### src/rtl/led_fader.sv
// led_fader: turns a CH-bit on/off LED pattern into per-channel linear brightness ramps.
// Latency: o_led is registered, 1 clock after level/pwm_cnt; o_busy 1 clock after channel state.
// Backpressure: none; i_led is sampled every clock, and i_en=0 clears all state on the next edge.
//
// Ports:
//   i_clk    system clock, rising edge
//   i_rst_n  asynchronous active-low reset
//   i_en     fader enable; low forces every channel dark and restarts the counters
//   i_led    per-channel target (1 = fade to full, 0 = fade to off)
//   o_led    registered PWM drive, duty = level/MAX
//   o_busy   registered; high while any channel is ramping
module led_fader #(
  parameter int unsigned PWM_BITS = 8,
  parameter int unsigned STEP_DIV = 65536,
  parameter int unsigned CH       = 4
) (
  input  logic          i_clk,
  input  logic          i_rst_n,
  input  logic          i_en,
  input  logic [CH-1:0] i_led,
  output logic [CH-1:0] o_led,
  output logic          o_busy
);

  localparam logic [PWM_BITS-1:0] MAX      = '1;
  localparam logic [PWM_BITS-1:0] PWM_LAST = MAX - 1'b1;
  localparam int unsigned         DIV_W    = (STEP_DIV > 1) ? $clog2(STEP_DIV) : 1;
  localparam logic [DIV_W-1:0]    DIV_LAST = DIV_W'(STEP_DIV - 1);

  typedef enum logic [1:0] {
    ST_OFF     = 2'd0,
    ST_RISING  = 2'd1,
    ST_ON      = 2'd2,
    ST_FALLING = 2'd3
  } state_e;

  logic [PWM_BITS-1:0] pwm_cnt_q, pwm_cnt_d;
  logic [DIV_W-1:0]    div_cnt_q, div_cnt_d;
  logic [PWM_BITS-1:0] level_q [CH];
  logic [PWM_BITS-1:0] level_d [CH];
  state_e              state_q [CH];
  state_e              state_d [CH];
  logic [CH-1:0]       led_q, led_d;
  logic                busy_q, busy_d;
  logic                tick;

  // Shared timebase: PWM period of MAX clocks and a step tick every STEP_DIV clocks.
  always_comb begin
    pwm_cnt_d = (pwm_cnt_q == PWM_LAST) ? '0 : pwm_cnt_q + 1'b1;
    div_cnt_d = (div_cnt_q == DIV_LAST) ? '0 : div_cnt_q + 1'b1;
    if (!i_en) begin
      pwm_cnt_d = '0;
      div_cnt_d = '0;
    end
  end

  assign tick = (div_cnt_q == DIV_LAST);

  // Per-channel ramp FSM. The level step in a cycle always follows the current
  // state; a direction change requested in the same cycle only redirects later
  // steps. Entering RISING/FALLING with the level already at the bound (a short
  // glitch seen from ON/OFF) settles back on the next cycle without stepping.
  always_comb begin
    busy_d = 1'b0;
    led_d  = '0;
    for (int k = 0; k < int'(CH); k++) begin
      level_d[k] = level_q[k];
      state_d[k] = state_q[k];
      led_d[k]   = (level_q[k] > pwm_cnt_q);

      if (state_q[k] == ST_RISING || state_q[k] == ST_FALLING) begin
        busy_d = 1'b1;
      end

      case (state_q[k])
        ST_OFF: begin
          if (i_led[k]) state_d[k] = ST_RISING;
        end
        ST_RISING: begin
          if (tick && level_q[k] != MAX) level_d[k] = level_q[k] + 1'b1;
          if (!i_led[k])               state_d[k] = ST_FALLING;
          else if (level_d[k] == MAX)  state_d[k] = ST_ON;
        end
        ST_ON: begin
          if (!i_led[k]) state_d[k] = ST_FALLING;
        end
        ST_FALLING: begin
          if (tick && level_q[k] != '0) level_d[k] = level_q[k] - 1'b1;
          if (i_led[k])                state_d[k] = ST_RISING;
          else if (level_d[k] == '0)   state_d[k] = ST_OFF;
        end
        default: state_d[k] = ST_OFF;
      endcase

      if (!i_en) begin
        level_d[k] = '0;
        state_d[k] = ST_OFF;
      end
    end
  end

  always_ff @(posedge i_clk or negedge i_rst_n) begin
    if (!i_rst_n) begin
      pwm_cnt_q <= '0;
      div_cnt_q <= '0;
      led_q     <= '0;
      busy_q    <= 1'b0;
      for (int k = 0; k < int'(CH); k++) begin
        level_q[k] <= '0;
        state_q[k] <= ST_OFF;
      end
    end else begin
      pwm_cnt_q <= pwm_cnt_d;
      div_cnt_q <= div_cnt_d;
      led_q     <= led_d;
      busy_q    <= busy_d;
      for (int k = 0; k < int'(CH); k++) begin
        level_q[k] <= level_d[k];
        state_q[k] <= state_d[k];
      end
    end
  end

  assign o_led  = led_q;
  assign o_busy = busy_q;

endmodule

### config.mk
export PLATFORM = asap7
export DESIGN_NAME = led_fader
export DESIGN_NICKNAME = d
export VERILOG_FILES = /design/src/rtl/led_fader.sv
export SDC_FILE = /design/constraint.sdc
export NUM_CORES = 1
export LEC_CHECK = 0
export CAP_MARGIN = 20
export CORE_MARGIN = 1
export CORE_UTILIZATION = 43
export CORNER = BC
export DETAILED_ROUTE_END_ITERATION = 6
export DONT_BUFFER_PORTS = 1
export HOLD_SLACK_MARGIN = 5.0
export PLACE_DENSITY = 0.58
export SLEW_MARGIN = 20
export SYNTH_ARGS = -nofsm -noshare
export SYNTH_HDL_FRONTEND = slang
export SYNTH_SLANG_ARGS = --single-unit
### constraint.sdc
# times in ps, capacitances in fF
create_clock -name i_clk -period 310 [get_ports i_clk]
set_input_delay 62 -clock i_clk [delete_from_list [all_inputs] [get_ports i_clk]]
set_output_delay 62 -clock i_clk [all_outputs]
set_load 5 [all_outputs]
* Word-level counts from Yosys, hierarchy flattened
Cells that the tools add are included.
** Storage, ports and cells
- Input port bits :: 7
- Output and inout port bits :: 5
- Bits in registers :: 69
- Logic and storage cells :: 160
** Operators by class
- Equality and inequality tests :: 42
- Reduce and logical (&&, ||, !) cells :: 28
- Mux-type cells :: 64
- $add $sub $neg :: 10
- Magnitude comparators :: 4
** Operators by type and width (number)
- 8-bit two-way mux :: 22
- 8-bit case mux with 2 select lines :: 4
- 2-bit two-way mux :: 28
- 8-bit by 1-bit adder with 8-bit output, second input constant :: 5
- 8-bit equality test, second input constant :: 5
- 8-bit > comparator :: 4
- 8-bit zero test :: 4
- 16-bit two-way mux :: 2
- 4-bit by 3-bit != test with 1-bit output, second input constant :: 8
- 8-bit != test, second input constant :: 4
- 2-bit case mux with 4 select lines :: 4
- 8-bit nonzero test :: 4
- 8-bit by 1-bit subtractor with 8-bit output, second input constant :: 4
- 3-bit != test, second input constant :: 8
- 16-bit by 1-bit adder with 16-bit output, second input constant :: 1
- 16-bit equality test, second input constant :: 1
- 2-bit equality test, second input constant :: 8
- 4-bit AND reduction :: 4
- 3-bit by 1-bit != test with 1-bit output, second input constant :: 4
- 2-bit by 1-bit equality test with 1-bit output, second input constant :: 4
- 1-bit logical AND :: 8
- 2-bit zero test :: 4
- 1-bit logical OR :: 4
- 1-bit two-way mux :: 4

* Depth between registers and ports, before layout
Gate-level depths: netlist of the first run.
- Depth after elaboration :: 9
- Gate-level depth with buffers :: 11
- Mapped depth without buffers :: 8

* Worst setup path after synthesis of the first run
Ideal clock, no wire load.
- Path type :: register -> register
- From :: register div_cnt_q[4]
- To :: register level_q[28] (netlist bit)
- Library setup time :: 14.6 ps
- Data required time :: 295.4 ps
- Arrival :: 263.6 ps
- Stages on the path, launching flop included :: 10
- Path slack :: 31.9 ps
- Cells stage by stage :: DFFASRHQNx1 > OR5x1 > OR3x1 > BUFx6f > OR3x2 > OR4x1 > OR3x1 > AO21x1 > XOR2x2 > AND2x4
** On the way
- Cells in the longest elaborated chain, start to end :: 6
** RTL lines
- start, declared :: line 38 : logic [DIV_W-1:0] div_cnt_q, div_cnt_d;
- start signal, assigned :: line 114 : div_cnt_q <= div_cnt_d;
- 16-bit equality test * :: line 57 : assign tick = (div_cnt_q == DIV_LAST);
- 1-bit logical AND (on tied branches) :: line 88, 80
- 8-bit two-way mux (on tied branches) :: line 88, 80
- 8-bit two-way mux :: line 75 : case (state_q[k])
- 8-bit case mux with 2 select lines * :: line 75
- 8-bit two-way mux * :: line 95 : if (!i_en) begin
- end signal, assigned by index :: line 118 : level_q[k] <= level_d[k];
- end, declared :: line 39 : logic [PWM_BITS-1:0] level_q [CH];
Mark *: on every way between the ends. The rest lies on a longest branch, timed or not. The select of a mux whose other input is x is not followed.
A chain may end at the register's enable or synchronous reset.

* Final worst setup path of the first run
- From :: register div_cnt_q[6]
- To :: register state_q[3] (netlist bit)
** On the way
- Cells in the longest elaborated chain, start to end :: 7
** RTL lines
- 16-bit equality test * :: line 57
- 1-bit logical AND (on tied branches) :: line 80, 88
- 8-bit two-way mux (on tied branches) :: line 80, 88
- 8-bit two-way mux :: line 75
- 8-bit equality test / 8-bit zero test (equally long branches) :: line 82, 90
- 4-bit by 3-bit != test with 1-bit output (no line)
- 4-bit AND reduction (no line) *
- end signal, assigned by index :: line 119 : state_q[k] <= state_d[k];
- end, declared :: line 41 : state_e state_q [CH];
Marked as above.

==> impl_metrics.env, run 1 <==
export IMPL_core_area_um2=186
export IMPL_yosysWarnings=1
export IMPL_critical_path_required_ps=345
export IMPL_power_per_cell_area_mw_per_mm2=10900
export IMPL_numClockSinks=69
export IMPL_ys_ff_latch=69
export IMPL_finalSetupTns_ps=0
export IMPL_timing_final_max_slew_violations=0
export IMPL_cts_post_setup_buffers_inserted=0
export IMPL_hold_class="in2reg"
export IMPL_combinational_share_of_power_pct=43.4
export IMPL_crit_arrival_ps=329
export IMPL_cap_viol_max_count=0
export IMPL_clk_root_buffer_cell="BUFx4_ASAP7_75t_R"
export IMPL_clockPowerShare_pct=26.3
export IMPL_global_route_usage_total_pct=8.43
export IMPL_number_of_global_route_vias_before_repair=5578
export IMPL_h_tree_depth=3
export IMPL_die_area_um2=251
export IMPL_antenna_cells_inserted=0
export IMPL_worstSetupStartpointType="register"
export IMPL_irDropWorstVdd_mv=3.16
export IMPL_start_util_pct=44.4
export IMPL_worstSetupPathType="reg2reg"
export IMPL_grt_start_max_net_pins=70
export IMPL_finalWorstPathRequiredPeriod_ps=294
export IMPL_wire_per_inst_um=2.10
export IMPL_layout_cells_most_common_list="DFFASRHQNx1_ASAP7_75t_R, TIEHIx1_ASAP7_75t_R, INVx1_ASAP7_75t_R"
export IMPL_p_seq_share_pct=30.3
export IMPL_leakagePower_nw=50.5
export IMPL_clock_tree_from_tritoncts="built"
export IMPL_synth_avg_cell_area_um2=0.126
export IMPL_number_of_nets_still_failing_antenna_checks_after_routing=0
export IMPL_gp_congestion=0.562
export IMPL_clk_pin_slew_ps=18
export IMPL_ioPinCount=12
export IMPL_main_combinational_cell_family_by_area_after_synthesis="simple AND/OR/NAND/NOR gates"
export IMPL_synthCells=652
export IMPL_rsz0062_at_grt="false"
export IMPL_achievable_frequency_mhz=3410
export IMPL_via_count=6167
export IMPL_worstSetupEndpointType="register"
export IMPL_share_of_synthesized_cell_area_in_and_or_nand_and_nor_gates_pct=30.7
export IMPL_timing_hold_ws_ps=16.9
export IMPL_grt_pass1_wl_mm=2.76
export IMPL_layout_nets=713
export IMPL_finalHoldViolCount=0
export IMPL_post_synth_fa_ha_maj_area_fraction_pct=2.39
export IMPL_power_switching_w=0.000400
export IMPL_layout_drive_gt1_share_pct=27.1
export IMPL_result_of_the_run="completed"
export IMPL_power_switching_fraction_pct=41.1
export IMPL_skew_ps=3.37
export IMPL_postSynth_asyncResetShare_pct=100
export IMPL_relSlewSlack_pct=75.7
export IMPL_cts_repair_resized=0
export IMPL_drt_first_pass_iters=6
export IMPL_compound_cell_area_share_of_the_yosys_netlist_pct=18.9
export IMPL_layout_area_overhead_vs_synth_pct=7.99
export IMPL_cts_buffers_inserted=9
export IMPL_wl_mm=1.70
export IMPL_synth_xor_area_share_pct=7.89
export IMPL_skew_pair_late_insertion_delay_ps=48
export IMPL_ctsHoldBuffers=1
export IMPL_synth_cell_types=43
export IMPL_die_height_um=15.8
export IMPL_intPower_w=0.000572
export IMPL_dieWidth_um=15.8
export IMPL_cts_max_path_buffers=2
export IMPL_placementRows=50
export IMPL_timing_critical_path_fanout_max=9
export IMPL_synth_cell_area_um2=82.5
export IMPL_worst_pin_slew_ps=77.9
export IMPL_period_share_pct=94.7
export IMPL_final_fill_count=1015
export IMPL_numPortBuffers=0
export IMPL_drt_iter0_markers=180
export IMPL_detail_route_vias_per_cell=7.60
export IMPL_synth_seq_area_share_pct=31.7
export IMPL_drt_drc_violations_left=0
export IMPL_globalRouteOverflowTotal=0
export IMPL_hpwlAfterDp_mm=1.19
export IMPL_synth_main_ff_cell="DFFASRHQNx1_ASAP7_75t_R"
export IMPL_finalSetupViolations=0
kinds of logic (layout without fill, tap and decap cells):
kind of cell	count (synthesis)	in the layout
DFF	69	69
buffers and inverters	119	110
and+or+nand+nor	269	269
AOI/OAI and AO/OA	139	139
xor gates and xnor gates	40	40
adders and majority gates	15	15
other	1	69
synth_stat cells, types with 2 or more instances:
| cell type | number | area share (%) |
|---|---|---|
| AO221x1_ASAP7_75t_R | 4 | 0.71 |
| AOI211x1_ASAP7_75t_R | 3 | 0.64 |
| NOR2x1_ASAP7_75t_R | 19 | 2.0 |
| AO31x2_ASAP7_75t_R | 2 | 0.57 |
| AO22x1_ASAP7_75t_R | 4 | 0.64 |
| XOR2x2_ASAP7_75t_R | 14 | 2.7 |
| AOI22x1_ASAP7_75t_R | 5 | 0.88 |
| AOI221x1_ASAP7_75t_R | 2 | 0.50 |
| AOI21x1_ASAP7_75t_R | 6 | 0.85 |
| OA21x2_ASAP7_75t_R | 31 | 3.8 |
| AND3x1_ASAP7_75t_R | 48 | 5.1 |
| AO21x1_ASAP7_75t_R | 45 | 4.8 |
| NOR3x1_ASAP7_75t_R | 5 | 0.97 |
| OR3x1_ASAP7_75t_R | 50 | 5.3 |
| DFFASRHQNx1_ASAP7_75t_R | 69 | 32 |
| XNOR2x2_ASAP7_75t_R | 20 | 3.9 |
| OR5x1_ASAP7_75t_R | 12 | 1.7 |
| OR4x1_ASAP7_75t_R | 30 | 3.7 |
| OA22x2_ASAP7_75t_R | 2 | 0.35 |
| MAJx2_ASAP7_75t_R | 15 | 2.4 |
| BUFx2_ASAP7_75t_R | 49 | 4.3 |
| OA211x2_ASAP7_75t_R | 13 | 1.8 |
| AND2x2_ASAP7_75t_R | 26 | 2.8 |
| BUFx3_ASAP7_75t_R | 4 | 0.42 |
| XNOR2x1_ASAP7_75t_R | 6 | 1.3 |
| AND5x1_ASAP7_75t_R | 7 | 0.99 |
| INVx1_ASAP7_75t_R | 65 | 3.4 |
| AND4x1_ASAP7_75t_R | 14 | 1.7 |
| OAI21x1_ASAP7_75t_R | 17 | 2.4 |
| NAND2x1_ASAP7_75t_R | 35 | 3.7 |
| OR2x2_ASAP7_75t_R | 18 | 1.9 |
layer usage:
layer  wire, µm  up-vias  part of all wire (%)  track usage, %
M7            0        -                     0               0
M5           24        0                   1.4            1.88
M2          677     3551                    40            19.5
M1            -     2321                     -               -
M4          106       23                   6.2            1.48
M3          891      272                    52            17.9
M6            0        0                     0               0
sequential cells by signal, summed over array words and instances, names as in the netlist:
signal and cells:
pwm_cnt_q 8, o_busy 1, level_q 32, o_led 4, div_cnt_q 16, state_q 8
final timing paths:
check | slack [ps] | to | depth (start not counted) | from
worst min-delay path | 17 | level_q[16] | 1 | i_en
worst max-delay path | 16 | state_q[3] | 8 | div_cnt_q[6]
max in group asynchronous | 211 | level_q[29] | 3 | i_rst_n
worst min register to register | 51 | div_cnt_q[7] | 2 | div_cnt_q[7]
worst max register to register | 16 | state_q[3] | 8 | div_cnt_q[6]
min in group asynchronous | 20 | level_q[12] | 1 | i_rst_n
power by group through the flow:
| stage | logic [W] | clock network (W) | registers [W] |
|---|---|---|---|
| finish | 0.000422 | 0.000255 | 0.000294 |
| global route | 0.000439 | 0.000269 | 0.000297 |
| CTS | 0.000417 | 0.000259 | 0.000295 |
| detailed placement | 0.000409 | 0 | 0.000301 |
| global placement | 0.000406 | 0 | 0.000300 |
| floorplan | 0.000402 | 0 | 0.000275 |
through the flow:
stage                     area (µm²)  setup slack, ps  power [W]  instances  utilization (%)
final                           89.1             16.3   0.000971        811             47.9
after global routing            89.1             9.45    0.00101        811             47.9
after CTS                       88.4             15.9   0.000971        809             47.6
after detailed placement        86.6             18.3   0.000710        792             46.6
after global placement          86.6             22.5   0.000707        792             46.6
after floorplan                 85.4             31.9   0.000677        720                -
worst max-delay path, stage by stage, from the launching register on:
cell,delay (ps)
DFFASRHQNx1_ASAP7_75t_R,49
OR5x1_ASAP7_75t_R,39
OR3x1_ASAP7_75t_R,43
OR3x1_ASAP7_75t_R,50
XNOR2x1_ASAP7_75t_R,15
AND5x1_ASAP7_75t_R,31
AO21x2_ASAP7_75t_R,20
AND2x2_ASAP7_75t_R,16
OA21x2_ASAP7_75t_R,15
final cells by class:
cell class | instances | area [µm²] | share of cell area [%]
inverter | 65 | 2.84 | 3.19
multi-input combinational | 463 | 49.4 | 55.4
tap | 100 | 2.92 | 3.27
sequential | 69 | 26.2 | 29.4
tie | 69 | 3.02 | 3.39
timing repair buffer | 29 | 2.99 | 3.36
clock buffer | 14 | 1.60 | 1.80
clock inverter | 2 | 0.175 | 0.196
Power figures use the tool's default switching activity.
==> run 2: changes to the inputs <==
- PLACE_DENSITY: 0.58 -> 0.6
- clock period: 310 -> 270 ps (I/O delays scaled with it)
==> run 2 against run 1 <==
First-iteration DRC count grew 2.8%. Highest routed layer unchanged. The run now ends with setup timing unresolved. Maximum frequency up 7.9%. Hold slack worse by 10 ps. Utilization rose by 2.8 points. Register-to-register slack lost 19 ps.
==> impl_metrics.env, run 2 (synthesis results as in run 1) <==
export IMPL_failed_checks="setup timing"
export IMPL_detail_route_vias_per_cell=7.23
export IMPL_finalWorstPathRequiredPeriod_ps=272
export IMPL_hpwlAfterDp_mm=1.27
export IMPL_relSlewSlack_pct=77.9
export IMPL_drt_first_pass_iters=4
export IMPL_setup_reg_to_reg_worst_slack_ps=-2
export IMPL_final_cells=864
export IMPL_layout_nets=766
export IMPL_numPortBuffers=0
export IMPL_achievable_frequency_mhz=3670
export IMPL_global_route_usage_total_pct=8.71
export IMPL_skew_ps=3.04
export IMPL_placementRows=50
export IMPL_irDropWorstVdd_mv=3.49
export IMPL_most_common_cell_after_layout_fill_and_taps_aside="BUFx3_ASAP7_75t_R"
export IMPL_fin_total_pwr_w=0.00115
export IMPL_wl_mm=1.76
export IMPL_layout_cells_most_common_list="BUFx3_ASAP7_75t_R, DFFASRHQNx1_ASAP7_75t_R, TIEHIx1_ASAP7_75t_R"
export IMPL_worstSetupStartpointType="register"
export IMPL_cts_max_path_buffers=2
export IMPL_grt_busiest_layer="M2"
export IMPL_timing_rr_end="level_q[28]"
export IMPL_hold_class="in2reg"
export IMPL_via_count=6250
export IMPL_period_share_pct=101
export IMPL_crit_reg2reg_launch="div_cnt_q[4]"
export IMPL_timing_final_max_slew_violations=0
export IMPL_finalHoldViolCount=0
export IMPL_wl_m4_um=103
export IMPL_globalRouteOverflowTotal=0
export IMPL_worstSetupEndpointType="register"
export IMPL_area_occupied_by_multi_input_gates_um2=49.5
export IMPL_finalSetupTns_ps=-4.87
export IMPL_clk_root_buffer_cell="BUFx4_ASAP7_75t_R"
export IMPL_timing_critical_path_fanout_max=8
export IMPL_clk_pin_slew_ps=19
export IMPL_use_m2_pct=19.9
export IMPL_setup_worst_path_start="div_cnt_q[4]"
export IMPL_crit_arrival_ps=308
export IMPL_finalSetupViolations=4
export IMPL_layout_drive_gt1_share_pct=32.7
export IMPL_critical_path_endpoint="level_q[28]"
export IMPL_gr_usage_m4_pct=1.29
export IMPL_largest_register_ffs=32
export IMPL_number_of_global_route_vias_before_repair=5804
export IMPL_worstSetupPathType="reg2reg"
export IMPL_number_of_nets_still_failing_antenna_checks_after_routing=0
export IMPL_ioPinCount=12
export IMPL_reg2reg_depth=10
export IMPL_hold_path_startpoint="i_en"
export IMPL_placement_setup_worst_slack_ps=-11.6
export IMPL_layout_top_registers="level_q x32, div_cnt_q x16"
export IMPL_wire_per_inst_um=2.03
export IMPL_drt_iter0_markers=185
export IMPL_rsz0062_at_grt="true"
export IMPL_final_core_utilization_pct=50.7
export IMPL_critical_path_required_ps=306
export IMPL_worst_pin_slew_ps=70.6
export IMPL_final_fill_count=1001
export IMPL_core_area_um2=186
export IMPL_antenna_cells_inserted=0
export IMPL_drt_drc_violations_left=0
export IMPL_numClockSinks=69
export IMPL_gr_usage_m3_pct=18.8
export IMPL_h_tree_depth=3
export IMPL_result_of_the_run="complete, but fails checks"
export IMPL_skew_pair_late_insertion_delay_ps=48
export IMPL_largest_register="level_q"
export IMPL_power_per_cell_area_mw_per_mm2=12200
export IMPL_start_util_pct=44.4
export IMPL_grt_start_max_net_pins=70
export IMPL_leakagePower_nw=58.7
export IMPL_cts_buffers_inserted=9
export IMPL_worst_setup_slack_final_ps=-2.29
export IMPL_gp_congestion=0.567
export IMPL_die_area_um2=251
export IMPL_clock_tree_from_tritoncts="built"
export IMPL_cap_viol_max_count=0
export IMPL_routedLengthm2_um=686
export IMPL_die_height_um=15.8
export IMPL_grt_pass1_wl_mm=2.84
export IMPL_layout_area_overhead_vs_synth_pct=14.2
export IMPL_final_seq_area_um2=26.2
export IMPL_wl_m3_um=937
export IMPL_dieWidth_um=15.8
export IMPL_place_inst=836
==> run 2: where the power goes <==
part	internal, W	total, W	switching, W
Clock	0.000163	0.000306	0.000144
Sequential	0.000293	0.000330	0.0000370
Combinational	0.000232	0.000513	0.000281
==> run 2: per-layer routing <==
layer	share of wire, %	vias to the layer above
M6	0	0
M4	5.9	20
M5	1.6	0
M1	-	2425
M2	39	3545
M3	53	260
M7	0	-
==> run 2: worst min-delay path by stage <==
| stage | slack, ps | depth (start not counted) | endpoint |
|---|---|---|---|
| after detailed placement | 45 | 0 | pwm_cnt_q[7] |
| after floorplan | 37 | 0 | div_cnt_q[0] |
| after global routing | 5 | 1 | level_q[28] |
| final | 7 | 1 | level_q[28] |
| after global placement | 41 | 0 | state_q[2] |
| after CTS | 5 | 1 | level_q[16] |
==> run 2: what timing repair did <==
item / 4_1_cts / 5_1_grt
pin swaps: 6 / 9
cloned: 0 / 0
setup buffers: 1 / 8
hold buffers: 1 / 0
endpoints found under the hold margin: 69 / 0
resized for setup: 3 / 3
setup endpoints to repair: 12 / 17
==> run 2: area by class of cell <==
type                    instances  area share [%]
multi-input cells             463            52.6
flip-flops and latches         69            27.8
repair buffers                 82            8.31
tie cells                      69            3.20
well taps                     100            3.10
inverters                      65            3.02
clock buffers                  14            1.86
clock inverters                 2           0.170
==> run 2: worst max-delay path, stage by stage, from the launching register on <==
cell                     delay, ps
DFFASRHQNx1_ASAP7_75t_R         44
OR5x1_ASAP7_75t_R               41
BUFx3_ASAP7_75t_R               19
NOR3x2_ASAP7_75t_R              15
AND2x2_ASAP7_75t_R              26
BUFx3_ASAP7_75t_R               21
NAND2x1_ASAP7_75t_R             14
OR3x1_ASAP7_75t_R               23
AO21x1_ASAP7_75t_R              17
XOR2x2_ASAP7_75t_R              24
AND2x4_ASAP7_75t_R              13
==> run 2: through the flow <==
stage,hold slack [ps],area [µm²]
2_1_floorplan,37.1,85.5
3_3_place_gp,40.9,90.5
3_5_place_dp,45.0,90.5
4_1_cts,5.37,92.6
5_1_grt,5.14,94.2
6_report,6.89,94.2
